### src/rtl/dot_matrix_scroller_pkg.sv
// Shared definitions for the dot-matrix scroller: display modes, blank code, 7-segment table.
package dms_pkg;

    typedef logic [1:0] mode_t;

    localparam mode_t MODE_STATIC = 2'd0;
    localparam mode_t MODE_LEFT   = 2'd1;
    localparam mode_t MODE_RIGHT  = 2'd2;
    localparam mode_t MODE_BLINK  = 2'd3;

    localparam logic [3:0] BLANK_CODE = 4'hF;

    // {g,f,e,d,c,b,a}; non-decimal codes render dark
    function automatic logic [6:0] seg_of(input logic [3:0] code);
        logic [6:0] s;
        s = 7'h00;
        case (code)
            4'd0: s = 7'h3F;
            4'd1: s = 7'h06;
            4'd2: s = 7'h5B;
            4'd3: s = 7'h4F;
            4'd4: s = 7'h66;
            4'd5: s = 7'h6D;
            4'd6: s = 7'h7D;
            4'd7: s = 7'h07;
            4'd8: s = 7'h7F;
            4'd9: s = 7'h6F;
            default: s = 7'h00;
        endcase
        return s;
    endfunction

endpackage

### src/rtl/dot_matrix_scroller_if.sv
// Control-side bus of the scroller: message/mode in, matrix and 7-segment drive out.
interface dot_matrix_scroller_if
    import dms_pkg::*;
#(
    parameter int unsigned ROWS    = 16,
    parameter int unsigned COLS    = 16,
    parameter int unsigned NDIGITS = 4
);
    localparam int unsigned RW = $clog2(ROWS);

    logic [4*NDIGITS-1:0] digits_in;
    logic                 load;
    mode_t                mode;
    logic [COLS-1:0]      col_n;
    logic [RW-1:0]        row_bin;
    logic                 frame_tick;
    logic [7:0]           seg7_0;

    modport master (
        output digits_in, load, mode,
        input  col_n, row_bin, frame_tick, seg7_0
    );

    modport slave (
        input  digits_in, load, mode,
        output col_n, row_bin, frame_tick, seg7_0
    );
endinterface

### src/rtl/dot_matrix_scroller_font_rom.sv
// Glyph generator: draws a digit as a segment-style figure, one row at a time.
module digit_font_rom
    import dms_pkg::*;
#(
    parameter int unsigned ROWS    = 16,
    parameter int unsigned GLYPH_W = 8,
    localparam int unsigned RW     = $clog2(ROWS)
) (
    input  logic [3:0]         code_i,
    input  logic [RW-1:0]      row_i,
    output logic [GLYPH_W-1:0] bits_o
);

    // Column 1 is the left stroke, column GLYPH_W-3 the right stroke; the rest is spacing
    localparam logic [GLYPH_W-1:0] HORIZ = GLYPH_W'((1 << (GLYPH_W - 1)) - 4);
    localparam logic [GLYPH_W-1:0] LEFT  = GLYPH_W'(1 << (GLYPH_W - 2));
    localparam logic [GLYPH_W-1:0] RIGHT = GLYPH_W'(4);

    logic [6:0]  seg_c;
    logic [31:0] band_c;

    // Rows are folded onto a 16-band layout: a | f,b | g | e,c | d
    always_comb begin
        seg_c  = seg_of(code_i);
        band_c = (32'(row_i) * 32'd16) / ROWS;
        bits_o = '0;
        if (band_c < 32'd2) begin
            if (seg_c[0]) bits_o = HORIZ;
        end else if (band_c < 32'd7) begin
            bits_o = (seg_c[5] ? LEFT : '0) | (seg_c[1] ? RIGHT : '0);
        end else if (band_c < 32'd9) begin
            if (seg_c[6]) bits_o = HORIZ;
        end else if (band_c < 32'd14) begin
            bits_o = (seg_c[4] ? LEFT : '0) | (seg_c[2] ? RIGHT : '0);
        end else begin
            if (seg_c[3]) bits_o = HORIZ;
        end
    end

endmodule

### src/rtl/dot_matrix_scroller.sv
// Row-scanned LED matrix driver with a loadable digit message and scroll/blink animation;
// also mirrors the leftmost visible digit on a 7-segment display.
module dot_matrix_scroller
    import dms_pkg::*;
#(
    parameter int unsigned ROWS        = 16,
    parameter int unsigned COLS        = 16,
    parameter int unsigned GLYPH_W     = 8,
    parameter int unsigned NDIGITS     = 4,
    parameter int unsigned SCAN_DIV    = 16,
    parameter int unsigned ANIM_FRAMES = 8
) (
    input  logic                         clk,
    input  logic                         rst,
    dot_matrix_scroller_if.slave         bus
);

    localparam int unsigned RW    = $clog2(ROWS);
    localparam int unsigned W     = NDIGITS * GLYPH_W;
    localparam int unsigned OW    = (W > 1) ? $clog2(W) : 1;
    localparam int unsigned FW    = (ANIM_FRAMES > 1) ? $clog2(ANIM_FRAMES) : 1;
    localparam int unsigned SLOTS = (COLS + GLYPH_W - 1) / GLYPH_W + 1;
    localparam int unsigned WINW  = SLOTS * GLYPH_W;

    logic [SCAN_DIV-1:0]  presc_q, presc_d;
    logic [RW-1:0]        row_q, row_d;
    logic [COLS-1:0]      col_n_q, col_n_d;
    logic                 frame_tick_q, frame_tick_d;
    logic                 upd_q, upd_d;
    logic [FW-1:0]        fcnt_q, fcnt_d;
    logic [OW-1:0]        offset_q, offset_d;
    logic                 blink_q, blink_d;
    logic [4*NDIGITS-1:0] buf_q, buf_d;
    mode_t                mode_q, mode_d;
    logic [7:0]           seg7_q, seg7_d;

    logic                 scan_tick_c;
    logic                 frame_wrap_c;
    logic                 dark_c;
    logic [31:0]          base_c;
    logic [31:0]          sub_c;
    logic [4*SLOTS-1:0]   slot_code_c;
    logic [WINW-1:0]      window_c;
    logic [COLS-1:0]      pattern_c;

    // Glyph slots covering the visible window, starting at the digit under the left edge
    always_comb begin
        base_c      = 32'(offset_q) / GLYPH_W;
        sub_c       = 32'(offset_q) % GLYPH_W;
        slot_code_c = '0;
        for (int j = 0; j < int'(SLOTS); j++) begin
            slot_code_c[4*j +: 4] = buf_q[4*((base_c + 32'(j)) % NDIGITS) +: 4];
        end
    end

    for (genvar j = 0; j < int'(SLOTS); j++) begin : g_slot
        digit_font_rom #(
            .ROWS    (ROWS),
            .GLYPH_W (GLYPH_W)
        ) u_rom (
            .code_i (slot_code_c[4*j +: 4]),
            .row_i  (row_q),
            .bits_o (window_c[WINW-1-j*GLYPH_W -: GLYPH_W])
        );
    end

    // Leftmost window bit lands on col_n[COLS-1]; sub-glyph offset shifts the window left
    always_comb begin
        pattern_c = COLS'(window_c >> (32'(WINW - COLS) - sub_c));
    end

    always_comb begin
        presc_d      = presc_q + SCAN_DIV'(1);
        row_d        = row_q;
        col_n_d      = col_n_q;
        frame_tick_d = 1'b0;
        upd_d        = 1'b0;
        fcnt_d       = fcnt_q;
        offset_d     = offset_q;
        blink_d      = blink_q;
        buf_d        = buf_q;
        mode_d       = bus.mode;
        seg7_d       = seg7_q;

        scan_tick_c  = (presc_q == '1);
        frame_wrap_c = frame_tick_q && (fcnt_q == FW'(ANIM_FRAMES - 1));
        dark_c       = (bus.mode == MODE_BLINK) && !blink_q;

        // Blank the columns while the row select moves, then paint the new row
        if (scan_tick_c) begin
            row_d        = row_q + RW'(1);
            col_n_d      = '1;
            frame_tick_d = (row_q == RW'(ROWS - 1));
            upd_d        = 1'b1;
        end else if (upd_q) begin
            col_n_d = dark_c ? '1 : ~pattern_c;
        end

        if (frame_tick_q) begin
            fcnt_d = frame_wrap_c ? '0 : fcnt_q + FW'(1);
        end

        if (frame_wrap_c) begin
            case (bus.mode)
                MODE_LEFT:  offset_d = (offset_q == OW'(W - 1)) ? '0 : offset_q + OW'(1);
                MODE_RIGHT: offset_d = (offset_q == '0) ? OW'(W - 1) : offset_q - OW'(1);
                MODE_BLINK: blink_d  = ~blink_q;
                default:    offset_d = offset_q;
            endcase
        end

        if ((bus.mode == MODE_BLINK) && (mode_q != MODE_BLINK)) blink_d = 1'b1;
        if (bus.mode == MODE_STATIC) offset_d = '0;

        // A new message restarts the animation from the first frame
        if (bus.load) begin
            buf_d    = bus.digits_in;
            offset_d = '0;
            fcnt_d   = '0;
            blink_d  = 1'b1;
        end

        seg7_d = {(bus.mode == MODE_LEFT) || (bus.mode == MODE_RIGHT),
                  seg_of(buf_q[4*base_c +: 4])};
    end

    always_ff @(posedge clk or posedge rst) begin
        if (rst) begin
            presc_q      <= '0;
            row_q        <= '0;
            col_n_q      <= '1;
            frame_tick_q <= 1'b0;
            upd_q        <= 1'b0;
            fcnt_q       <= '0;
            offset_q     <= '0;
            blink_q      <= 1'b1;
            buf_q        <= {NDIGITS{BLANK_CODE}};
            mode_q       <= MODE_STATIC;
            seg7_q       <= '0;
        end else begin
            presc_q      <= presc_d;
            row_q        <= row_d;
            col_n_q      <= col_n_d;
            frame_tick_q <= frame_tick_d;
            upd_q        <= upd_d;
            fcnt_q       <= fcnt_d;
            offset_q     <= offset_d;
            blink_q      <= blink_d;
            buf_q        <= buf_d;
            mode_q       <= mode_d;
            seg7_q       <= seg7_d;
        end
    end

    assign bus.col_n      = col_n_q;
    assign bus.row_bin    = row_q;
    assign bus.frame_tick = frame_tick_q;
    assign bus.seg7_0     = seg7_q;

endmodule
### src/flat_wrapper.sv
// flat-port wrapper written by rule: the top's interface ports become plain ports
module dot_matrix_scroller_flat import dms_pkg::*;
#(
    parameter int unsigned ROWS        = 16,
    parameter int unsigned COLS        = 16,
    parameter int unsigned GLYPH_W     = 8,
    parameter int unsigned NDIGITS     = 4,
    parameter int unsigned SCAN_DIV    = 16,
    parameter int unsigned ANIM_FRAMES = 8
)
  (clk, rst, bus_digits_in, bus_load, bus_mode, bus_col_n, bus_row_bin, bus_frame_tick, bus_seg7_0);
  dot_matrix_scroller_if #(.ROWS(ROWS), .COLS(COLS), .NDIGITS(NDIGITS)) bus_i ();
  input  logic clk;
  input  logic rst;
  input wire logic [$bits(bus_i.digits_in)-1:0] bus_digits_in;
  input wire logic [$bits(bus_i.load)-1:0] bus_load;
  input wire logic [$bits(bus_i.mode)-1:0] bus_mode;
  output wire logic [$bits(bus_i.col_n)-1:0] bus_col_n;
  output wire logic [$bits(bus_i.row_bin)-1:0] bus_row_bin;
  output wire logic [$bits(bus_i.frame_tick)-1:0] bus_frame_tick;
  output wire logic [$bits(bus_i.seg7_0)-1:0] bus_seg7_0;
  assign bus_i.digits_in = bus_digits_in;
  assign bus_i.load = bus_load;
  assign bus_i.mode = bus_mode;
  assign bus_col_n = bus_i.col_n;
  assign bus_row_bin = bus_i.row_bin;
  assign bus_frame_tick = bus_i.frame_tick;
  assign bus_seg7_0 = bus_i.seg7_0;
  dot_matrix_scroller #(.ROWS(ROWS), .COLS(COLS), .GLYPH_W(GLYPH_W), .NDIGITS(NDIGITS), .SCAN_DIV(SCAN_DIV), .ANIM_FRAMES(ANIM_FRAMES)) u_core (.clk(clk), .rst(rst), .bus(bus_i));
endmodule
### config.mk
export PLATFORM = asap7
export DESIGN_NAME = dot_matrix_scroller_flat
export DESIGN_NICKNAME = d
export VERILOG_FILES = /design/src/rtl/dot_matrix_scroller_pkg.sv /design/src/rtl/dot_matrix_scroller_if.sv /design/src/rtl/dot_matrix_scroller_font_rom.sv /design/src/rtl/dot_matrix_scroller.sv /design/src/flat_wrapper.sv
export SDC_FILE = /design/constraint.sdc
export NUM_CORES = 1
export LEC_CHECK = 0
export BUFFER_PORTS_ARGS = -buffer_cell BUFx4_ASAP7_75t_R
export CAP_MARGIN = 10
export CORE_ASPECT_RATIO = 0.6
export CORE_UTILIZATION = 55
export CORNER = TC
export DETAILED_ROUTE_END_ITERATION = 16
export PLACE_DENSITY = 0.84
export SYNTH_ARGS = -nofsm -noshare
export SYNTH_HDL_FRONTEND = slang
export SYNTH_HIERARCHICAL = 1
export SYNTH_MINIMUM_KEEP_SIZE = 0
export SYNTH_SLANG_ARGS = --single-unit
### constraint.sdc
# times in ps, capacitances in fF
create_clock -name clk -period 730 [get_ports clk]
set_input_delay 73 -clock clk [delete_from_list [all_inputs] [get_ports clk]]
set_output_delay 73 -clock clk [all_outputs]
set_load 1 [all_outputs]
# Word level (Yosys, flattened, before mapping)
# Memories as Yosys holds them, arrays and structs flattened. A register that Yosys moved wholly into a read port is not among the register bits.
# Cells that the tools add are included.
[op_classes]
n_reduce_logical = 15
mul = 0
n_div = 0
bitwise = 8
eq_ne = 8
n_lt_le_gt_ge = 4
muxes = 51
addsub = 8
n_shift = 4
[op_table]
columns = ["op", "n"]
rows = [
  ["$mux 7", 18],
  ["$mux 8", 9],
  ["$mux 16", 3],
  ["$shiftx 16x5->4", 3],
  ["$or 7x3->7", 6],
  ["$shr 24x32->16", 1],
  ["$mux 3", 9],
  ["$mux 5", 5],
  ["$add 16x1->16 const B", 1],
  ["$eq 16x16->1 const B", 1],
  ["$not 16->16", 1],
  ["$pmux 5 s2", 1],
  ["$reduce_bool 3->1", 3],
  ["$lt 4x4->1 const B", 2],
  ["$mux 1", 6],
  ["$add 5x1->5 const B", 1],
  ["$eq 5x5->1 const B", 1],
  ["$logic_not 5->1", 1],
  ["$sub 4x3->5 const A", 1],
  ["$sub 5x1->5 const B", 1],
  ["$add 4x1->4 const B", 1],
  ["$eq 2x2->1 const B", 2],
  ["$eq 4x4->1 const B", 1],
  ["$lt 4x2->1 const B", 1],
  ["other kinds (15)", 19],
]
[word_totals]
inputBits = 21
rom_bits = 448
out_inout_bits = 29
memories = 4
wordCells = 113
ff_bits = 73
latchBits = 0
ram_bits = 0
[memory_table]
columns = ["memory", "depth", "width", "rd", "rd_clocked_by_memory_dff", "write_ports", "line", "rtl"]
rows = [
  ["(no name shown)", 16, 7, 1, 1, 0, "dot_matrix_scroller_pkg.sv:17", "case (code)"],
  ["(no name shown)", 16, 7, 1, 0, 0, "dot_matrix_scroller_pkg.sv:17", ""],
  ["(no name shown)", 16, 7, 1, 0, 0, "dot_matrix_scroller_pkg.sv:17", ""],
  ["(no name shown)", 16, 7, 1, 0, 0, "dot_matrix_scroller_pkg.sv:17", ""],
]

# Depth between registers and ports, before layout
# Gate-level depths: netlist of run 1.
# An unclocked memory read counts as a cell.
[depth]
depth_word = 14
ltp_mapped = 18

# Cells and area by module
# The synthesis of run 1 kept the hierarchy.
[by_module_without_submodules]
columns = ["module", "instances", "cells_each", "area_each_um2"]
rows = [
  ["dot_matrix_scroller", 1, 459, 64.473],
  ["digit_font_rom at u_core.g_slot[2].u_rom", 1, 61, 6.051],
  ["digit_font_rom at u_core.g_slot[1].u_rom", 1, 61, 5.978],
  ["digit_font_rom at u_core.g_slot[0].u_rom", 1, 56, 5.307],
]

# Worst setup path before layout of run 1
# OpenSTA, ideal clock, no wires.
[synth_path]
path_kind = "reg-to-reg"
start = "register u_core.offset_q[3]"
end = "register u_core.col_n_q[2] (netlist: u_core/bus.col_n[2])"
setup_ps = 28.1
period_less_slack_ps = 525.9
path_stages_with_launch = 18
slack_ps = 204.1
t_arrival_ps = 497.8
cell_sequence = "DFFASRHQNx1 BUFx2 BUFx2 BUFx2 OA211x2 AO21x1 BUFx6f XOR2x2 OR3x1 AND4x1 OR2x2 AO21x1 BUFx2 AND2x2 AO21x1 OR2x2 OA211x2 AOI221x1"
[synth_rtl]
columns = ["element", "line", "rtl"]
rows = [
  ["start, declared", "dot_matrix_scroller.sv:31", "logic [OW-1:0] offset_q, offset_d;"],
  ["start signal, assigned", "dot_matrix_scroller.sv:147", "offset_q <= offset_d;"],
  ["$add 2x2->2 *", "dot_matrix_scroller.sv:52", "slot_code_c[4*j +: 4] = buf_q[4*((base_c + 32'(j)) % NDIGITS) +: 4];"],
  ["$shiftx 16x5->4 *", "dot_matrix_scroller.sv:52", ""],
  ["named net u_core.slot_code_c[8]", "dot_matrix_scroller.sv:42", "logic [4*SLOTS-1:0] slot_code_c;"],
  ["$mem_v2 16x7 *", "n/a", ""],
  ["$mux 7", "dot_matrix_scroller_font_rom.sv:36", "if (seg_c[3]) bits_o = HORIZ;"],
  ["$mux 7", "dot_matrix_scroller_font_rom.sv:33", "end else if (band_c < 32'd14) begin"],
  ["$mux 8", "dot_matrix_scroller_font_rom.sv:31", "end else if (band_c < 32'd9) begin"],
  ["$mux 8", "dot_matrix_scroller_font_rom.sv:29", "end else if (band_c < 32'd7) begin"],
  ["$mux 8 *", "dot_matrix_scroller_font_rom.sv:27", "if (band_c < 32'd2) begin"],
  ["named net u_core.window_c[3]", "dot_matrix_scroller.sv:43", "logic [WINW-1:0] window_c;"],
  ["$shr 24x32->16 *", "dot_matrix_scroller.sv:69", "pattern_c = COLS'(window_c >> (32'(WINW - COLS) - sub_c));"],
  ["$not 16->16 *", "dot_matrix_scroller.sv:96", "col_n_d = dark_c ? '1 : ~pattern_c;"],
  ["$mux 16 *", "dot_matrix_scroller.sv:96", ""],
  ["$mux 16 *", "dot_matrix_scroller.sv:95", "end else if (upd_q) begin"],
  ["$mux 16 *", "dot_matrix_scroller.sv:90", "if (scan_tick_c) begin"],
  ["end signal, assigned", "dot_matrix_scroller.sv:143", "col_n_q <= col_n_d;"],
  ["end, declared", "dot_matrix_scroller.sv:27", "logic [COLS-1:0] col_n_q, col_n_d;"],
]
# The timed path passes the listed nets; every way through them passes the cells marked *. The select of a mux whose other input is x is not followed.
# A chain may end at the register's enable or synchronous reset.

# Worst setup path after layout of run 1
[layout_path]
start = "register u_core.offset_q[4]"
end = "register u_core.col_n_q[12] (netlist: u_core/bus.col_n[12])"
[layout_rtl]
columns = ["element", "line"]
rows = [
  ["$shiftx 16x5->4 *", "dot_matrix_scroller.sv:52"],
  ["named net u_core.slot_code_c[2]", "dot_matrix_scroller.sv:42"],
  ["$mem_v2 16x7 *", "n/a"],
  ["$mux 7", "dot_matrix_scroller_font_rom.sv:36"],
  ["$mux 7", "dot_matrix_scroller_font_rom.sv:33"],
  ["$mux 8", "dot_matrix_scroller_font_rom.sv:31"],
  ["$mux 8", "dot_matrix_scroller_font_rom.sv:29"],
  ["$mux 8 *", "dot_matrix_scroller_font_rom.sv:27"],
  ["named net u_core.window_c[19]", "dot_matrix_scroller.sv:43"],
  ["$shr 24x32->16 *", "dot_matrix_scroller.sv:69"],
  ["$not 16->16 *", "dot_matrix_scroller.sv:96"],
  ["$mux 16 *", "dot_matrix_scroller.sv:96"],
  ["$mux 16 *", "dot_matrix_scroller.sv:95"],
  ["$mux 16 *", "dot_matrix_scroller.sv:90"],
]
# Marked as above.

==> results of run 1 <==
worst paths after layout:
check	to	start	slack [ps]
worst min register to register	u_core/bus.frame_tick	u_core/bus.row_bin[3]	59
max in group asynchronous	u_core/buf_q[5]	rst	500
min in group asynchronous	u_core/presc_q[3]	rst	59
worst max register to register	u_core/bus.col_n[12]	u_core/offset_q[4]	109
worst max-delay path	u_core/bus.col_n[12]	u_core/offset_q[4]	109
worst min-delay path	u_core/mode_q[1]	bus_mode[1]	23
power breakdown:
part / internal (W) / switching [W] / leakage, nW
sequential: 0.0000905 / 0.00000346 / 12.7
combinational: 0.0000344 / 0.0000380 / 56.2
clock: 0.0000289 / 0.0000493 / 1.93
total: 0.000154 / 0.0000908 / 70.8
cell type report:
| cell class | instances | area, µm² | share of cell area, % |
|---|---|---|---|
| clock buffer | 10 | 0.991 | 1.11 |
| clock inverter | 6 | 0.846 | 0.943 |
| tap | 68 | 1.98 | 2.21 |
| tie | 81 | 3.54 | 3.95 |
| multi-input combinational | 433 | 45.9 | 51.2 |
| timing repair buffer | 56 | 5.61 | 6.26 |
| inverter | 70 | 3.08 | 3.43 |
| sequential | 73 | 27.7 | 30.9 |
state kept, by name, indices dropped and copies added (netlist names), 2 cells and up:
name,flops
u_core/buf_q,16
u_core/offset_q,5
u_core/bus.row_bin,4
u_core/fcnt_q,3
u_core/bus.seg7_0,8
u_core/mode_q,2
u_core/presc_q,16
u_core/bus.col_n,16
metrics by stage:
| stage | total power (W) | utilization, % | setup WS (ps) |
|---|---|---|---|
| floorplan | 0.000162 | - | 204 |
| global placement | 0.000167 | 61.1 | 135 |
| detailed placement | 0.000169 | 61.1 | 122 |
| CTS | 0.000245 | 62.4 | 120 |
| global route | 0.000253 | 62.4 | 91.0 |
| finish | 0.000245 | 62.4 | 109 |
critical path, delay by kind of cell (launching register included):
kind / cells / cell delay, ps
xor+xnor: 1 / 39
flops: 1 / 98
buf+inv: 2 / 121
simple gates: 4 / 111
compound gates: 7 / 228
layer usage:
metal | wire length [µm] | global-route usage (%) | vias up
M7 | 0 | 0 | -
M4 | 192 | 3.15 | 32
M2 | 585 | 23.0 | 3307
M3 | 702 | 16.9 | 419
M5 | 23 | 1.42 | 0
M1 | - | - | 2278
M6 | 0 | 0 | 0
==> results.sh, run 1 <==
export IMPL_status="finished, final reports clean"
export IMPL_avgViaCountPerCell=7.57
export IMPL_min_path_cells=1
export IMPL_vias=6036
export IMPL_clock_skew_ps=5.00
export IMPL_worst_slew_pin_slew_ps=234
export IMPL_hpwl_um=1150
export IMPL_wire_per_inst_um=1.89
export IMPL_portBuffers=49
export IMPL_gp_congestion=0.576
export IMPL_initial_core_util_pct=56.9
export IMPL_postCtsSetupRepairBufs=0
export IMPL_cp_common_cell="AO21x1"
export IMPL_hp_class="input pin to flop"
export IMPL_cts_sinks=73
export IMPL_rsz0062_at_grt="false"
export IMPL_cp_start_kind="flop"
export IMPL_drt_pre_antenna_iters=4
export IMPL_clk_latency_ps=65
export IMPL_syn_inst=636
export IMPL_final_cell_mix="73 x DFFASRHQNx1, 73 x TIEHIx1, 72 x AO21x1"
export IMPL_ir_worst_vdd_mv=1.21
export IMPL_ys_warn_count=51
export IMPL_grt_pass1_wl_um=2530
export IMPL_drv_cap=0
export IMPL_setup_tns_ps=0
export IMPL_critPathMaxStageDelay_ps=98
export IMPL_critPathSlowestCell="DFFASRHQNx1"
export IMPL_die_h_um=11.4
export IMPL_fill_cells=745
export IMPL_crit_required_ps=777
export IMPL_slew_viol_final=0
export IMPL_cp_cell_sequence="INVx1 -> OA211x2 -> NOR2x1 -> INVx1 -> XNOR2x1 -> AND2x2 -> OA21x2 -> AO21x1 -> AO21x1 -> AND2x2 -> AO21x1 -> OR3x1 -> OA211x2 -> AOI21x1"
export IMPL_n_antenna_cell=0
export IMPL_route_detailed_drc=0
export IMPL_grt_pass1_vias=5444
export IMPL_syn_area_per_cell_um2=0.129
export IMPL_synthesis_area_um2=81.7
export IMPL_r2r_cells=14
export IMPL_cts_buffers=9
export IMPL_p_per_area_nw_per_um2=2730
export IMPL_pin_count=50
export IMPL_placed_area_um2=87.8
export IMPL_endpoint_kind="flop"
export IMPL_die_area_um2=203
export IMPL_htreeDepth=3
export IMPL_wirelength_um=1500
export IMPL_cp_max_fo=16
export IMPL_layout_nets=745
export IMPL_path_class="flop to flop"
export IMPL_finalSetupViolCount=0
export IMPL_stdcell_area_um2=89.7
export IMPL_min_period_ps=621
export IMPL_p_leak_nw=70.8
export IMPL_max_freq_mhz=1610
export IMPL_instances_no_fill=797
export IMPL_drtAntennaViolNets=0
export IMPL_ctsHoldBuffers=0
export IMPL_clock_path_buffers=2
export IMPL_hold_viol=0
export IMPL_critPathArrivalTime_ps=668
export IMPL_root_buffer="BUFx4"
export IMPL_fp_row_count=34
export IMPL_drt_initial_drc_count=206
export IMPL_syn_to_final_growth_pct=9.70
export IMPL_post_cts_resized=0
export IMPL_layout_drive_gt1_share_pct=33.6
export IMPL_fin_crit_sh_pct=85.1
export IMPL_whs_ps=22.6
export IMPL_relSlewSlack_pct=26.8
export IMPL_tritoncts="done"
export IMPL_clkTransAtPathRegs_ps=27
export IMPL_grt_max_degree=46
export IMPL_core_um2=144
export IMPL_die_width_um=17.7
export IMPL_overflow=0
export IMPL_grt_util_all_layers_pct=9.07
export IMPL_dp_cells=781
(Power assumes the default switching activity.)
==> run 2, diff against run 1 <==
--- a/config.mk
+++ b/config.mk
@@ -5,13 +5,14 @@
 export SDC_FILE = /design/constraint.sdc
 export NUM_CORES = 1
 export LEC_CHECK = 0
-export BUFFER_PORTS_ARGS = -buffer_cell BUFx4_ASAP7_75t_R
 export CAP_MARGIN = 10
 export CORE_ASPECT_RATIO = 0.6
 export CORE_UTILIZATION = 55
 export CORNER = TC
 export DETAILED_ROUTE_END_ITERATION = 16
-export PLACE_DENSITY = 0.84
+export DONT_BUFFER_PORTS = 1
+export PLACE_DENSITY = 0.81
+export SLEW_MARGIN = 25
 export SYNTH_ARGS = -nofsm -noshare
 export SYNTH_HDL_FRONTEND = slang
 export SYNTH_HIERARCHICAL = 1
==> results.sh, run 2 (synthesis gave the netlist of run 1 again) <==
export IMPL_clock_skew_ps=6.12
export IMPL_layout_nets=698
export IMPL_clk_latency_ps=66
export IMPL_wirelength_um=1500
export IMPL_min_period_ps=624
export IMPL_initial_core_util_pct=56.9
export IMPL_die_width_um=17.7
export IMPL_portBuffers=0
export IMPL_slew_viol_final=0
export IMPL_hold_viol=0
export IMPL_post_cts_resized=0
export IMPL_placed_area_um2=82.7
export IMPL_fin_crit_sh_pct=85.5
export IMPL_syn_to_final_growth_pct=4.01
export IMPL_grt_pass1_wl_um=2480
export IMPL_worst_slew_pin_slew_ps=224
export IMPL_path_class="flop to flop"
export IMPL_finalSetupViolCount=0
export IMPL_route_detailed_drc=0
export IMPL_vias=5858
export IMPL_drtAntennaViolNets=0
export IMPL_grt_pass1_vias=5259
export IMPL_setup_slack_ps=106
export IMPL_stdcell_area_um2=85.0
export IMPL_power_frac_seq_pct=38.9
export IMPL_cp_start_kind="flop"
export IMPL_pin_count=50
export IMPL_fp_row_count=34
export IMPL_cts_buffers=9
export IMPL_grt_max_degree=44
export IMPL_wire_per_inst_um=2.00
export IMPL_p_clk_share_pct=33.8
export IMPL_final_cell_mix="73 x DFFASRHQNx1, 73 x TIEHIx1, 72 x AO21x1"
export IMPL_setup_tns_ps=0
export IMPL_dp_cells=730
export IMPL_pre_cts_slack_ps=118
export IMPL_n_antenna_cell=0
export IMPL_hpwl_um=1150
export IMPL_drv_cap=0
export IMPL_root_buffer="BUFx4"
export IMPL_switching_share_pct=37.1
export IMPL_overflow=0
export IMPL_max_freq_mhz=1600
export IMPL_instances_no_fill=750
export IMPL_fill_cells=720
export IMPL_gp_congestion=0.580
export IMPL_grt_util_all_layers_pct=8.95
export IMPL_drt_pre_antenna_iters=4
export IMPL_hp_class="input pin to flop"
export IMPL_p_leak_nw=63.0
export IMPL_power_switching_w=0.0000896
export IMPL_cp_max_fo=16
export IMPL_endpoint_kind="flop"
export IMPL_combPwrFrac_pct=27.3
export IMPL_clkTransAtPathRegs_ps=26
export IMPL_die_h_um=11.4
export IMPL_drt_initial_drc_count=188
export IMPL_crit_required_ps=777
export IMPL_status="finished, final reports clean"
export IMPL_avgViaCountPerCell=7.81
export IMPL_rsz0062_at_grt="false"
export IMPL_cts_sinks=73
export IMPL_multi_input_comb_area_um2=45.9
export IMPL_critPathArrivalTime_ps=671
export IMPL_relSlewSlack_pct=29.9
export IMPL_layout_drive_gt1_share_pct=29.0
export IMPL_die_area_um2=203
export IMPL_clock_path_buffers=2
export IMPL_tritoncts="done"
export IMPL_p_per_area_nw_per_um2=2840
export IMPL_register_area_um2=27.7
export IMPL_htreeDepth=3
export IMPL_p_int_w=0.000152
export IMPL_ir_worst_vdd_mv=1.16
export IMPL_core_um2=144
==> run 2: changes by cell type in the layout (fill, tap and decap cells not counted) <==
cell    previous run  this run
BUFx3              7         5
BUFx2              1         2
INVx5              1         2
BUFx8              0         1
INVx6              2         1
BUFx6f             0         2
BUFx4             58         9
==> run 2: metrics by stage <==
stage / util [%] / hold slack (ps) / power, W
floorplan: - / 55.5 / 0.000162
global placement: 57.5 / 57.2 / 0.000161
detailed placement: 57.5 / 58.8 / 0.000162
CTS: 58.9 / 4.09 / 0.000243
global route: 59.1 / 3.20 / 0.000250
finish: 59.1 / 7.13 / 0.000242
==> run 2: critical path, cell delays in order (launching register included) <==
cell and delay (ps):
DFFASRHQNx1 98, INVx1 62, OA211x2 67, NOR2x1 28, INVx1 61, XNOR2x1 39, AND2x2 25, OA21x2 26
AO21x1 23, AO21x1 36, AND2x2 30, AO21x1 25, OR3x1 30, OA211x2 39, AOI21x1 12
==> run 2: power by group through the flow <==
stage / clock network, W / logic (W) / registers, W
floorplan: 0 / 0.0000660 / 0.0000962
global placement: 0 / 0.0000641 / 0.0000967
detailed placement: 0 / 0.0000652 / 0.0000968
CTS: 0.0000829 / 0.0000656 / 0.0000940
global route: 0.0000860 / 0.0000695 / 0.0000942
finish: 0.0000817 / 0.0000661 / 0.0000939
==> run 2: final timing paths <==
check | from | to | slack [ps] | cells past startpoint
max | u_core/offset_q[4] | u_core/bus.col_n[12] | 106 | 14
min | bus_mode[1] | u_core/mode_q[1] | 7 | 1
max reg2reg | u_core/offset_q[4] | u_core/bus.col_n[12] | 106 | 14
min reg2reg | u_core/bus.row_bin[3] | u_core/bus.frame_tick | 60 | 1
max in group asynchronous | rst | u_core/bus.col_n[0] | 526 | 2
min in group asynchronous | rst | u_core/bus.seg7_0[7] | 24 | 1
==> run 2: area by class of cell <==
class | count | share of cell area (%)
flip-flops and latches | 73 | 32.6
tie cells | 81 | 4.17
repair buffers | 9 | 1.03
inverters | 70 | 3.62
multi-input cells | 433 | 54.0
clock buffers | 10 | 1.29
well taps | 68 | 2.33
clock inverters | 6 | 0.978
==> run 2: repair_timing <==
action / in CTS / in global routing
setup buffers: 0 / 0
hold endpoints to repair: 2 / 0
hold buffers: 2 / 0
==> run 2: metal layers <==
layer  global-route usage (%)  up-vias  wire length, µm
M7                          0        -                0
M1                          -     2183                -
M5                       1.40        0               23
M4                       3.19       37              195
M3                       16.7      427              699
M2                       22.6     3211              584
M6                          0        0                0
